==> config.mk <==
export PLATFORM = ihp-sg13g2
export DESIGN_NAME = keypad_entry_sequencer
export DESIGN_NICKNAME = d
export VERILOG_FILES = /design/src/rtl/keypad_entry_sequencer.sv
export SDC_FILE = /design/constraint.sdc
export NUM_CORES = 1
export LEC_CHECK = 0
export BUFFER_PORTS_ARGS = -buffer_cell sg13g2_buf_2
export CAP_MARGIN = 20
export CORE_ASPECT_RATIO = 1.25
export CORE_MARGIN = 22
export CORE_UTILIZATION = 50
export CTS_BUF_LIST = sg13g2_buf_8
export DETAILED_ROUTE_END_ITERATION = 10
export HOLD_SLACK_MARGIN = 0.03
export PLACE_DENSITY = 0.83
export SLEW_MARGIN = 10
export SYNTH_ARGS = -nofsm -noshare
export SYNTH_HDL_FRONTEND = slang
export SYNTH_SLANG_ARGS = --single-unit
==> constraint.sdc <==
create_clock -name clk -period 1.51 [get_ports clk]
set_input_delay 0.151 -clock clk [delete_from_list [all_inputs] [get_ports clk]]
set_output_delay 0.151 -clock clk [all_outputs]
set_load 0.02 [all_outputs]
==> src/rtl/keypad_entry_sequencer.sv <==
// Keypad front end for the six-digit lock: buffers digit keys, handles edit/enter/timeout,
// and replays a complete entry as three pair-write strobes followed by one judge strobe.
module keypad_entry_sequencer #(
  parameter int TIMEOUT_TICKS = 10
) (
  input  logic       clk,
  input  logic       clr,
  input  logic       key_valid,
  input  logic [3:0] key_code,
  input  logic       tick,
  input  logic       lockout,
  output logic [3:0] pair_a,
  output logic [3:0] pair_b,
  output logic [2:0] wr_sel,
  output logic       judge,
  output logic       busy,
  output logic [2:0] count,
  output logic       err,
  output logic       timeout
);

  localparam int IDLE_W = $clog2(TIMEOUT_TICKS + 1);

  // LAUNCH is the one cycle between sampling enter and the first registered pair write.
  typedef enum logic [2:0] {IDLE, ENTRY, LAUNCH, WR0, WR1, WR2, JUDGE} state_t;

  state_t            state_q, state_nxt;
  logic [3:0]        d_q [6];
  logic [3:0]        d_nxt [6];
  logic [2:0]        count_q, count_nxt;
  logic [IDLE_W-1:0] idle_q, idle_nxt;
  logic              err_nxt, timeout_nxt, judge_nxt, busy_nxt;
  logic [2:0]        wr_sel_nxt;
  logic [3:0]        pair_a_nxt, pair_b_nxt;

  assign count = count_q;

  always_ff @(posedge clk or posedge clr) begin
    if (clr) begin
      state_q <= IDLE;
      count_q <= '0;
      idle_q  <= '0;
      // NOTE: the digit buffer is reset explicitly; cancel and reset must both leave it zeroed.
      d_q     <= '{default: '0};
      pair_a  <= '0;
      pair_b  <= '0;
      wr_sel  <= '0;
      judge   <= 1'b0;
      busy    <= 1'b0;
      err     <= 1'b0;
      timeout <= 1'b0;
    end else begin
      // NOTE: non-blocking assignments so every register samples pre-edge values together.
      state_q <= state_nxt;
      count_q <= count_nxt;
      idle_q  <= idle_nxt;
      d_q     <= d_nxt;
      pair_a  <= pair_a_nxt;
      pair_b  <= pair_b_nxt;
      wr_sel  <= wr_sel_nxt;
      judge   <= judge_nxt;
      busy    <= busy_nxt;
      err     <= err_nxt;
      timeout <= timeout_nxt;
    end
  end

  always_comb begin
    // NOTE: every signal gets a default first so no path infers a latch.
    state_nxt   = state_q;
    count_nxt   = count_q;
    d_nxt       = d_q;
    idle_nxt    = idle_q;
    err_nxt     = 1'b0;
    timeout_nxt = 1'b0;
    case (state_q)
      IDLE, ENTRY: begin
        if (lockout) begin
          state_nxt = IDLE;
          count_nxt = '0;
          d_nxt     = '{default: '0};
          idle_nxt  = '0;
        end else if (key_valid) begin
          idle_nxt = '0;
          if (key_code <= 4'd9) begin
            if (count_q == 3'd6) begin
              err_nxt = 1'b1;
            end else begin
              d_nxt[count_q] = key_code;
              count_nxt      = count_q + 3'd1;
              state_nxt      = ENTRY;
            end
          end else begin
            case (key_code)
              4'hA: if (count_q != 3'd0) begin
                count_nxt = count_q - 3'd1;
                if (count_q == 3'd1) state_nxt = IDLE;
              end
              4'hB: if (count_q == 3'd6) state_nxt = LAUNCH;
                    else err_nxt = 1'b1;
              4'hC: begin
                state_nxt = IDLE;
                count_nxt = '0;
                d_nxt     = '{default: '0};
              end
              default: err_nxt = 1'b1;
            endcase
          end
        end else if (state_q == ENTRY && tick) begin
          if (idle_q == IDLE_W'(TIMEOUT_TICKS - 1)) begin
            state_nxt   = IDLE;
            count_nxt   = '0;
            d_nxt       = '{default: '0};
            idle_nxt    = '0;
            timeout_nxt = 1'b1;
          end else begin
            idle_nxt = idle_q + IDLE_W'(1);
          end
        end
      end
      LAUNCH: state_nxt = WR0;
      WR0:    state_nxt = WR1;
      WR1:    state_nxt = WR2;
      WR2:    state_nxt = JUDGE;
      JUDGE: begin
        state_nxt = IDLE;
        count_nxt = '0;
        d_nxt     = '{default: '0};
        idle_nxt  = '0;
      end
      default: state_nxt = IDLE;
    endcase
  end

  // Output registers are loaded from the next state so they line up with state_q.
  always_comb begin
    wr_sel_nxt = 3'b000;
    pair_a_nxt = '0;
    pair_b_nxt = '0;
    judge_nxt  = 1'b0;
    busy_nxt   = 1'b0;
    case (state_nxt)
      WR0: begin
        wr_sel_nxt = 3'b001; pair_a_nxt = d_q[0]; pair_b_nxt = d_q[1]; busy_nxt = 1'b1;
      end
      WR1: begin
        wr_sel_nxt = 3'b010; pair_a_nxt = d_q[2]; pair_b_nxt = d_q[3]; busy_nxt = 1'b1;
      end
      WR2: begin
        wr_sel_nxt = 3'b100; pair_a_nxt = d_q[4]; pair_b_nxt = d_q[5]; busy_nxt = 1'b1;
      end
      JUDGE: begin
        judge_nxt = 1'b1; busy_nxt = 1'b1;
      end
      default: ;
    endcase
  end

endmodule

---- After elaboration in Yosys (flattened, before gate mapping) ----
Index checks and enable logic that the tools add are counted.
storage, ports and cells
  output and inout port bits .............. 18
  bits in registers ....................... 49
  bits in writable memories ............... 0
  memory bits (read-only) ................. 0
  word-level logic and storage cells ...... 109
  memories kept ........................... 0
  latch bits .............................. 0
cells by class
  add/sub/neg operators ................... 3
  bitwise gates (word level) .............. 1
  reductions and logical operators ........ 11
  mux-type cells .......................... 53
  equality and inequality tests ........... 22
  $lt $le $gt $ge ......................... 3
  div/mod/pow operators ................... 0
  multiply operators ...................... 0
  shift-type cells ........................ 0
operators by type and width
  kind                                                   count
  2-to-1 mux 24 bit                                      7
  2-to-1 mux 3 bit                                       16
  one-hot mux 24 bit (2 select lines)                    1
  bitwise mux 24 bit                                     1
  one-hot mux 4 bit (3 select lines)                     2
  == test 3 bit, second input constant                   7
  2-to-1 mux 4 bit                                       5
  one-hot mux 3 bit (3 select lines)                     2
  == test 4 bit, second input constant                   4
  one-hot mux 3 bit (5 select lines)                     1
  2-to-1 mux 1 bit                                       13
  demux 4 bit (select 3 bit)                             1
  inequality test 6 bit, second input constant           2
  one-hot mux 3 bit (2 select lines)                     2
  inequality test 5 bit, second input constant           2
  == test 3 x 2 -> 1 bit, second input constant          3
  inequality test 4 bit, second input constant           2
  one-hot mux 4 bit (2 select lines)                     1
  == test 3 x 1 -> 1 bit, second input constant          2
  AND reduction 6 bit                                    1
  AND reduction 5 bit                                    1
  adder 4 x 1 -> 4 bit, second input constant            1
  >= comparator 4 bit, second input constant             1
  less-or-equal comparator 4 bit, second input constant  1
  other kinds (12)                                       14

---- Depth between registers and ports, before layout ----
Gate-level depths: netlist of run 1.
  depth in word-level cells ............... 11
  mapped depth ............................ 8

---- Worst setup path before layout of run 1 ----
No wires, ideal clock.
  path type ............................... reg-to-reg
  start point ............................. register state_q[0]
  end point ............................... register d_q[4] in the netlist's numbering
  cell stages (with the launch flop) ...... 8
  slack ................................... 235 ps
  setup time .............................. 134 ps
  period minus slack after synthesis ...... 1275 ps
  data required time ...................... 1376 ps
  arrival ................................. 1141 ps
  cells stage by stage .................... dfrbpq_1 > and2_2 > nand4_1 > a221oi_1 > buf_2 > and2_2 > nand4_1 > o21ai_1
between the ends
  longest elaborated chain between the ends .. 4
RTL lines
  element                                                             line     text
  start: declaration                                                  27       state_t state_q, state_nxt;
  start signal: assignment                                            54       state_q <= state_nxt;
  == test 3 x 1 -> 1 bit / logical NOT 3 bit (equally long branches)  76, 109
  OR reduction 2 bit / logical AND 1 bit (equally long branches)      76, 109
  inequality test 5 bit (no line) (tied with other cells)             --
  AND reduction 5 bit (no line)                                       --
  end signal: assignment                                              57       d_q <= d_nxt;
  end: declaration                                                    28       logic [3:0] d_q [6];
Several ways; a longest one is shown, not always the timed one.
A chain may end at the register's enable or synchronous reset.

---- Final worst setup path of run 1 ----
  start point ............................. register idle_q[1]
  end point ............................... register d_q[5] in the netlist's numbering
between the ends
  longest elaborated chain between the ends .. 3
RTL lines
  element                          line  text
  start: declaration               31    logic [IDLE_W-1:0] idle_q, idle_nxt;
  start signal: assignment         56    idle_q <= idle_nxt;
  == test 4 bit                    110   if (idle_q == IDLE_W'(TIMEOUT_TICKS - 1)) begin
  inequality test 4 bit (no line)  --
  AND reduction 5 bit (no line)    --
Every way passes these cells.

==> impl_metrics.tcl, run 1 <==
set metrics [dict create \
    grt_setup_unrepaired "false" \
    crit_required_ns 1.55 \
    dr.pass1.iters 4 \
    start_util_pct 51.5 \
    die-area_mm2 0.0189 \
    grt_remaining_overflow 0 \
    slew_headroom_pct 86.7 \
    syn_area_mm2 0.00436 \
    power.density_mw_per_mm2 729 \
    maxSlewViolCount 0 \
    hold_viol_final 0 \
    clock_skew_ns 0.00298 \
    die_y_um 148 \
    path_cells "nor2_1, nand4_1, a221oi_1, and2_2, nand4_1, buf_2, o21ai_1" \
    synth.lib_cells_used.distinct 25 \
    routed_wl_um 7610 \
    pin_count 27 \
    max-vdd-ir-drop_mv 6.83 \
    drc_errors 0 \
    synth_top_area_share_pct 55.0 \
    layout-drive-gt1-share_pct 12.5 \
    ys_seq_area_share_pct 55.0 \
    dp_hpwl_um 5890 \
    syn_to_final_growth_pct 14.4 \
    synth_top_cell_by_area "dfrbpq_1" \
    cts_tree "built" \
    final_common_cell "dfrbpq_1" \
    via_per_inst 6.38 \
    ant_nets 0 \
    n_antenna_cell 0 \
    startpoint "idle_q[1]$_DFFE_PP0P_" \
    cts_buffers 9 \
    synth.yosys.warnings 1 \
    syn-num-nets 277 \
    final-seq-area_mm2 0.00240 \
    final_cell_mix "dfrbpq_1, o21ai_1, nand2_1" \
    design.core.area_mm2 0.00848 \
    cts_hold_buf 0 \
    min_path_type "primary input to flop" \
    cts-root-buf "buf_8" \
    tapCellCount 0 \
    start_kind "flop" \
    clock.fmax_mhz 728 \
    final_nets 333 \
    gp_congestion 0.483 \
    antenna_found_initial 0 \
    critical_path_arrival_ns 1.42 \
    path_clk_slew_ns 0.03 \
    wl_per_cell_um 23.1 \
    portBuffers 26 \
    die_w_um 128 \
    drtIter0Drc 157 \
    fanout_violations 0 \
    cap_violations 0 \
    ys_seq_elements 49 \
    period_share_pct 91.0 \
    setup_viol 0 \
    cp-end-kind "flop" \
    p_leak_nw 244 \
    finalCriticalPeriod_ns 1.37 \
    crit_buf_inv 1 \
    worstMarginPinSlew_ns 0.334 \
    grtUsageTotal_pct 5.71 \
    via_count 2099 \
    worstSkewPairLatency_ns 0.17 \
    clock_sinks 49 \
    cts_buffer_depth 2 \
    hp-start "key_code[3]" \
    grt_pass1_vias 1960 \
    synthCells 268 \
    grt_max_degree 9 \
    grt_pass1_wl_um 12000 \
    status "complete, no violations" \
    htree_levels 3 \
    path_class "flop to flop" \
    finalSetupTns_ns 0 \
    critPathTopFamily "simple AND/OR/NAND/NOR gates" \
    synthTopCellsByArea "dfrbpq_1, o21ai_1, nand2_1" \
    wirelength_metal2_um 4240 \
    total_power_mw 3.64 \
    wl_metal3_um 2960 \
    slowest_delay_ns 0.22 \
    multiInputGateArea_mm2 0.00178 \
    reg2reg_from "idle_q[1]$_DFFE_PP0P_" \
    fillers 456 \
    cp_max_fo 5 \
    crit_slowest_cell "a221oi_1" \
    crit_path_frequent_cell "nand4_1" \
    syn_avg_cell_area_um2 16.3 \
    wl_metal4_um 408 \
    rows 27 \
]
[registers in the layout, summed over array words and instances, names as in the netlist]
name,flops
wr_sel,3
timeout,1
count,3
err,1
pair_b,4
state_q,3
d_q,24
idle_q,4
judge,1
pair_a,4
busy,1
[worst register-to-register path: stages (launching register included)]
cell and delay (ns):
dfrbpq_1 0.21, nor2_1 0.10, nand4_1 0.15, a221oi_1 0.22, and2_2 0.18, nand4_1 0.15, buf_2 0.13, o21ai_1 0.09
[final timing paths]
kind	end	slack, ns	depth (start not counted)
max reg2reg	d_q[5]$_DFFE_PP0P_	0.14	7
min reg2reg	d_q[9]$_DFFE_PP0P_	0.28	2
max	d_q[5]$_DFFE_PP0P_	0.14	7
min in group asynchronous	state_q[1]$_DFF_PP0_	0.31	2
min	err$_DFF_PP0_	0.22	3
max in group asynchronous	d_q[16]$_DFFE_PP0P_	0.77	4
[timing repair]
action                     in CTS  in global routing
setup buffers                   0                  2
setup endpoints to repair       0                  3
gates resized for setup         0                  1
[through the flow]
step	setup WS [ns]	cell area, um2	hold slack [ns]	std cells	util (%)
floorplan	0.235	4360	0.262	268	-
global placement	0.167	4720	0.272	311	55.7
detailed placement	0.127	4720	0.276	311	55.7
CTS	0.126	4970	0.202	327	58.7
global route	0.0251	4990	0.207	329	58.9
finish	0.136	4990	0.218	329	58.9
[cell type report]
type | count | share of cell area, %
clock inverter | 7 | 0.764
inverter | 22 | 2.40
sequential | 49 | 48.1
clock buffer | 9 | 4.25
timing repair buffer | 53 | 8.80
multi-input combinational | 189 | 35.7
[cell families after synthesis]
kind of cell,Yosys count,synth area share (%)
buf+inv,30,4.16
simple gates,115,22.5
mux,9,3.74
flops,49,55.0
xor+xnor,2,0.666
compound gates,63,13.9
[per-layer routing]
layer   part of all wire (%)  global-route usage (%)
Metal2                    56                    16.2
Metal3                    39                    7.55
Metal4                   5.4                   0.225
Metal5                     0                       0
[cells in the mapped netlist, drive strengths merged]
| library cell | count |
|---|---|
| a21oi | 8 |
| dfrbpq | 49 |
| buf | 8 |
| or2 | 4 |
| and3 | 2 |
| or3 | 2 |
| nor4 | 2 |
| nor2b | 9 |
| a22oi | 10 |
| and2 | 8 |
| mux2 | 9 |
| o21ai | 41 |
| nand3b | 3 |
| a21o | 3 |
| nand4 | 3 |
| inv | 22 |
| nand2b | 5 |
| nor3 | 6 |
| xor2 | 2 |
| a221oi | 1 |
| nand2 | 41 |
| nand3 | 16 |
| nor2 | 14 |
[power by group]
part | total (mW) | switching (mW) | internal [mW]
logic | 0.880 | 0.567 | 0.313
clock network | 0.771 | 0.319 | 0.452
registers | 1.98 | 0.0528 | 1.93
total | 3.64 | 0.939 | 2.70
Power figures use the tool's default switching activity.
==> run 2: changes to the inputs <==
- CORE_ASPECT_RATIO: 1.25 -> default
- CTS_BUF_LIST: sg13g2_buf_8 -> default
==> run 2 against run 1 <==
Against the previous run: critical path type unchanged; power down 5.2%; critical path depth increased by 2; setup slack lost 0.00076 ns; critical endpoint is now d_q[1]$_DFFE_PP0P_; combinational power is 7.8% higher; sequential power hardly changed; clock skew grew 0.0040 ns; final cell count shrank 0.30%; design area down 0.98%; global-route usage decreased by 0.26 points; sequential cell count unchanged; die area fell by 0.27%; clock-buffer cell count is the same.
==> impl_metrics.tcl, run 2 (same netlist as run 1, synthesis figures left out) <==
set metrics [dict create \
    grt_pass1_wl_um 11900 \
    finalSetupTns_ns 0 \
    grt_max_degree 9 \
    final_common_cell "dfrbpq_1" \
    drtIter0Drc 106 \
    final_cell_mix "dfrbpq_1, o21ai_1, nand2_1" \
    p_leak_nw 242 \
    path_cells "nand3b_1, buf_1, and3_1, buf_1, o21ai_1, nand3_1, buf_4, nand2_1, o21ai_1" \
    regMostFlops "d_q" \
    cts_tree "built" \
    stdcell_area_mm2 0.00494 \
    rows 24 \
    via_per_inst 6.12 \
    die_w_um 137 \
    maxSlewViolCount 0 \
    start_util_pct 51.6 \
    critPathTopFamily "simple AND/OR/NAND/NOR gates" \
    cts-root-buf "buf_4" \
    worstSkewPairLatency_ns 0.23 \
    n_antenna_cell 0 \
    timing.rr.end "d_q[1]$_DFFE_PP0P_" \
    grt_remaining_overflow 0 \
    grt_pass1_vias 2035 \
    gp_congestion 0.505 \
    antenna_found_initial 0 \
    post-route-util_pct 58.5 \
    drc_errors 0 \
    max-vdd-ir-drop_mv 7.24 \
    crit_path_end "d_q[1]$_DFFE_PP0P_" \
    hold_viol_final 0 \
    cp_max_fo 8 \
    setup_viol 0 \
    critical_path_arrival_ns 1.48 \
    via_count 2008 \
    final_nets 332 \
    cts_buffer_depth 2 \
    cts_hold_buf 0 \
    fillers 460 \
    htree_levels 3 \
    reg2reg_depth 9 \
    cap_violations 0 \
    grtUsageTotal_pct 5.45 \
    cts_buffers 9 \
    cp-end-kind "flop" \
    layout-drive-gt1-share_pct 14.0 \
    power.density_mw_per_mm2 697 \
    crit_required_ns 1.61 \
    die-area_mm2 0.0189 \
    die_y_um 137 \
    crit_buf_inv 3 \
    cp.depth 9 \
    status "complete, no violations" \
    grt_setup_unrepaired "false" \
    portBuffers 26 \
    worstMarginPinSlew_ns 0.314 \
    design.core.area_mm2 0.00845 \
    reg2reg_from "state_q[1]$_DFF_PP0_" \
    fanout_violations 0 \
    largest_register_ffs 24 \
    pin_count 27 \
    period_share_pct 91.1 \
    dr.pass1.iters 4 \
    wl_per_cell_um 22.7 \
    dp_hpwl_um 5770 \
    start_kind "flop" \
    clock_skew_ns 0.00697 \
    finalCriticalPeriod_ns 1.38 \
    clock_sinks 49 \
    reg2reg_slack_ns 0.13 \
    slew_headroom_pct 87.5 \
    path_class "flop to flop" \
    routed_wl_um 7450 \
    dpl_cell_area_mm2 0.00469 \
    slowest_delay_ns 0.27 \
    ant_nets 0 \
    min_path_type "primary input to flop" \
    path_clk_slew_ns 0.05 \
    syn_to_final_growth_pct 13.3 \
    tapCellCount 0 \
    crit_slowest_cell "dfrbpq_1" \
    clock.fmax_mhz 727 \
    startpoint "state_q[1]$_DFF_PP0_" \
]
[run 2: cell count changes in the layout (fill, tap and decap cells not counted), sizes merged]
cell / before / now
buf: 62 / 61
[run 2: stage by stage]
stage               setup WS [ns]  hold slack [ns]  instances  power, mW
CTS                        0.0569            0.145        323       3.37
detailed placement         0.0789            0.277        307       2.86
floorplan                   0.235            0.262        268       2.62
global route               0.0343            0.151        328       3.60
finish                      0.135            0.155        328       3.45
global placement            0.166            0.271        307       2.85
[run 2: power by group]
part           internal (mW)  total [mW]  switching [mW]
combinational          0.377       0.949           0.572
sequential              1.92        1.98          0.0608
clock                  0.234       0.512           0.279
[run 2: how the worst min path moves through the flow]
stage,end,cells after the start,start,slack [ns]
4_1_cts,err$_DFF_PP0_,3,key_code[3],0.15
3_3_place_gp,d_q[21]$_DFFE_PP0P_,2,d_q[21]$_DFFE_PP0P_,0.27
5_1_grt,err$_DFF_PP0_,3,key_code[3],0.15
3_5_place_dp,d_q[17]$_DFFE_PP0P_,2,d_q[17]$_DFFE_PP0P_,0.28
2_1_floorplan,d_q[16]$_DFFE_PP0P_,2,d_q[16]$_DFFE_PP0P_,0.26
6_report,err$_DFF_PP0_,3,key_code[3],0.15
[run 2: metal layers]
layer / GRT usage (%) / wire (um) / share of wire, % / up-vias
Metal1: - / - / - / 1067
Metal2: 13.6 / 3800 / 51 / 899
Metal3: 8.77 / 3440 / 46 / 42
Metal4: 0 / 212 / 2.8 / 0
Metal5: 0 / 0 / 0 / -
[run 2: cell type report]
| cell class | count | area, um2 | share of cell area [%] |
|---|---|---|---|
| clock buffers | 9 | 131 | 2.64 |
| clock inverters | 7 | 38.1 | 0.771 |
| flip-flops and latches | 49 | 2400 | 48.6 |
| inverters | 22 | 120 | 2.42 |
| repair buffers | 52 | 466 | 9.44 |
| multi-input cells | 189 | 1790 | 36.1 |
[run 2: worst register-to-register path, delay by kind of cell, from the launching register on]
kind	cells	stage delay [ns]
buffers and inverters	3	0.37
flip-flops	1	0.27
AND/OR/NAND/NOR	4	0.51
AO/OA/AOI/OAI	2	0.10
[run 2: repair_timing]
action / 4_1_cts / 5_1_grt
setup buffers: 0 / 5
gates resized for setup: 0 / 2
setup endpoints to repair: 0 / 27
==> run 3: changes to the inputs <==
- CELL_PAD_IN_SITES_DETAIL_PLACEMENT: default -> 0
- CELL_PAD_IN_SITES_GLOBAL_PLACEMENT: default -> 1
- CORE_UTILIZATION: 50 -> 46
- PLACE_DENSITY: 0.83 -> 0.91
==> run 3 against run 2 <==
Against the previous run: register-to-register slack better by 0.04 ns; fmax grew 2.9%; largest cell class unchanged; non-clock buffer count rose by 9; largest power group unchanged; design area is 0.92% higher; critical endpoint is now d_q[7]$_DFFE_PP0P_; clock skew hardly changed; sequential cell count unchanged; clock power is 2% higher; highest routed layer unchanged; die area up 5.9%.
==> impl_metrics.tcl, run 3 (same netlist as run 1, synthesis figures left out) <==
set metrics [dict create \
    status "complete, no violations" \
    startpoint "idle_q[1]$_DFFE_PP0P_" \
    htree_levels 3 \
    n_antenna_cell 0 \
    grt_max_degree 9 \
    die_w_um 141 \
    crit_required_ns 1.63 \
    crit_slowest_cell "dfrbpq_1" \
    rows 25 \
    gp_congestion 0.489 \
    critical_path_arrival_ns 1.45 \
    fanout_violations 0 \
    cts_tree "built" \
    antenna_found_initial 0 \
    finalSetupTns_ns 0 \
    pin_count 27 \
    min_path_type "primary input to flop" \
    reg2reg_depth 8 \
    swShare_pct 27.0 \
    p_switching_mw 0.930 \
    start_kind "flop" \
    period_share_pct 88.5 \
    drc_errors 0 \
    reg2reg_slack_ns 0.17 \
    syn_to_final_growth_pct 14.3 \
    grt_pass1_wl_um 12400 \
    dr.pass1.iters 4 \
    topRoutingLayerUsed "Metal4" \
    cts_buffers 9 \
    cts_hold_buf 0 \
    regMostFlops "d_q" \
    seq_power_share_pct 57.6 \
    final_common_cell "dfrbpq_1" \
    max-vdd-ir-drop_mv 7.83 \
    drtIter0Drc 132 \
    grt_remaining_overflow 0 \
    portBuffers 26 \
    final-seq-area_mm2 0.00240 \
    dp_hpwl_um 5860 \
    p_comb_share_pct 27.3 \
    largest_register_ffs 24 \
    wirelength_metal2_um 3940 \
    final_nets 341 \
    multiInputGateArea_mm2 0.00179 \
    cts-root-buf "buf_4" \
    ant_nets 0 \
    holdPathEnd "d_q[4]$_DFFE_PP0P_" \
    finalCriticalPeriod_ns 1.34 \
    path_class "flop to flop" \
    clock_sinks 49 \
    routed_wl_um 7740 \
    pwr-share-clk_pct 15.1 \
    worstMarginPinSlew_ns 0.336 \
    layout-drive-gt1-share_pct 13.1 \
    post-route-util_pct 54.4 \
    worstSkewPairLatency_ns 0.24 \
    power.density_mw_per_mm2 692 \
    wl_per_cell_um 23.0 \
    slew_headroom_pct 86.6 \
    grtUsageTotal_pct 5.53 \
    path_cells "nor2_1, nand4_1, a221oi_1, buf_2, buf_1, nand3_1, nand2_1, o21ai_1" \
    cp_max_fo 8 \
    tapCellCount 0 \
    reg2reg_from "idle_q[1]$_DFFE_PP0P_" \
    wl_metal4_um 226 \
    hp-start "key_code[0]" \
    clock.fmax_mhz 749 \
    wl_metal3_um 3580 \
    die-area_mm2 0.0200 \
    via_count 2055 \
    cts_buffer_depth 2 \
    clock_skew_ns 0.00719 \
    grt_pass1_vias 2124 \
    path_clk_slew_ns 0.05 \
    hold_path_depth 3 \
    setup_viol 0 \
    maxSlewViolCount 0 \
    slowest_delay_ns 0.23 \
    start_util_pct 47.6 \
    via_per_inst 6.10 \
    cap_violations 0 \
    cp-end-kind "flop" \
    timing.rr.end "d_q[7]$_DFFE_PP0P_" \
    final_cell_mix "dfrbpq_1, o21ai_1, nand2_1" \
    fillers 518 \
    die_y_um 141 \
    design.core.area_mm2 0.00916 \
    p_leak_nw 282 \
    hold_viol_final 0 \
    internal_power_mw 2.52 \
]
-- run 3: cell count changes in the layout (fill, tap and decap cells not counted), sizes merged --
cell	previous run	this run
buf	61	70
-- run 3: how the worst max path moves through the flow --
stage,end,cells after the start
after floorplan,d_q[4]$_DFFE_PP0P_,7
after detailed placement,count[0]$_DFFE_PP0P_,7
after global placement,d_q[9]$_DFFE_PP0P_,7
after CTS,count[0]$_DFFE_PP0P_,7
after global routing,d_q[6]$_DFFE_PP0P_,8
final,d_q[7]$_DFFE_PP0P_,8
-- run 3: area by class of cell --
type | count | area share, %
Multi-Input combinational cell | 189 | 35.8
Clock buffer | 9 | 2.62
Sequential cell | 49 | 48.2
Clock inverter | 7 | 0.764
Timing Repair Buffer | 61 | 10.2
Inverter | 22 | 2.40
-- run 3: critical path: cells and delay by family, from the launching register on --
kind,cells,cell delay (ns)
AND/OR/NAND/NOR,4,0.49
buffers and inverters,2,0.26
flip-flops,1,0.23
AO/OA/AOI/OAI,2,0.24
-- run 3: repair_timing --
item,in CTS,in global routing
setup buffers,0,7
endpoints found under the setup margin,0,27
resized for setup,0,3
-- run 3: power by group through the flow --
stage / registers (mW) / clock network, mW / logic (mW)
after floorplan: 2.03 / 0 / 0.585
after CTS: 1.99 / 0.541 / 0.864
final: 1.99 / 0.521 / 0.940
after global routing: 2.00 / 0.586 / 1.04
after detailed placement: 2.01 / 0 / 0.859
after global placement: 2.01 / 0 / 0.845
-- run 3: routing by layer --
layer	track usage, %	vias up
Metal1	-	1086
Metal3	8.98	41
Metal2	13.7	928
Metal4	0	0
Metal5	0	-
-- run 3: stage by stage --
step / setup WS (ns) / power [mW] / hold slack, ns / instances / area (um2)
detailed placement: 0.0734 / 2.87 / 0.277 / 314 / 4740
global route: -0.00978 / 3.62 / 0.193 / 337 / 4990
global placement: 0.165 / 2.85 / 0.273 / 314 / 4740
floorplan: 0.235 / 2.62 / 0.262 / 268 / 4360
CTS: 0.0476 / 3.39 / 0.182 / 330 / 4910
finish: 0.174 / 3.45 / 0.193 / 337 / 4990
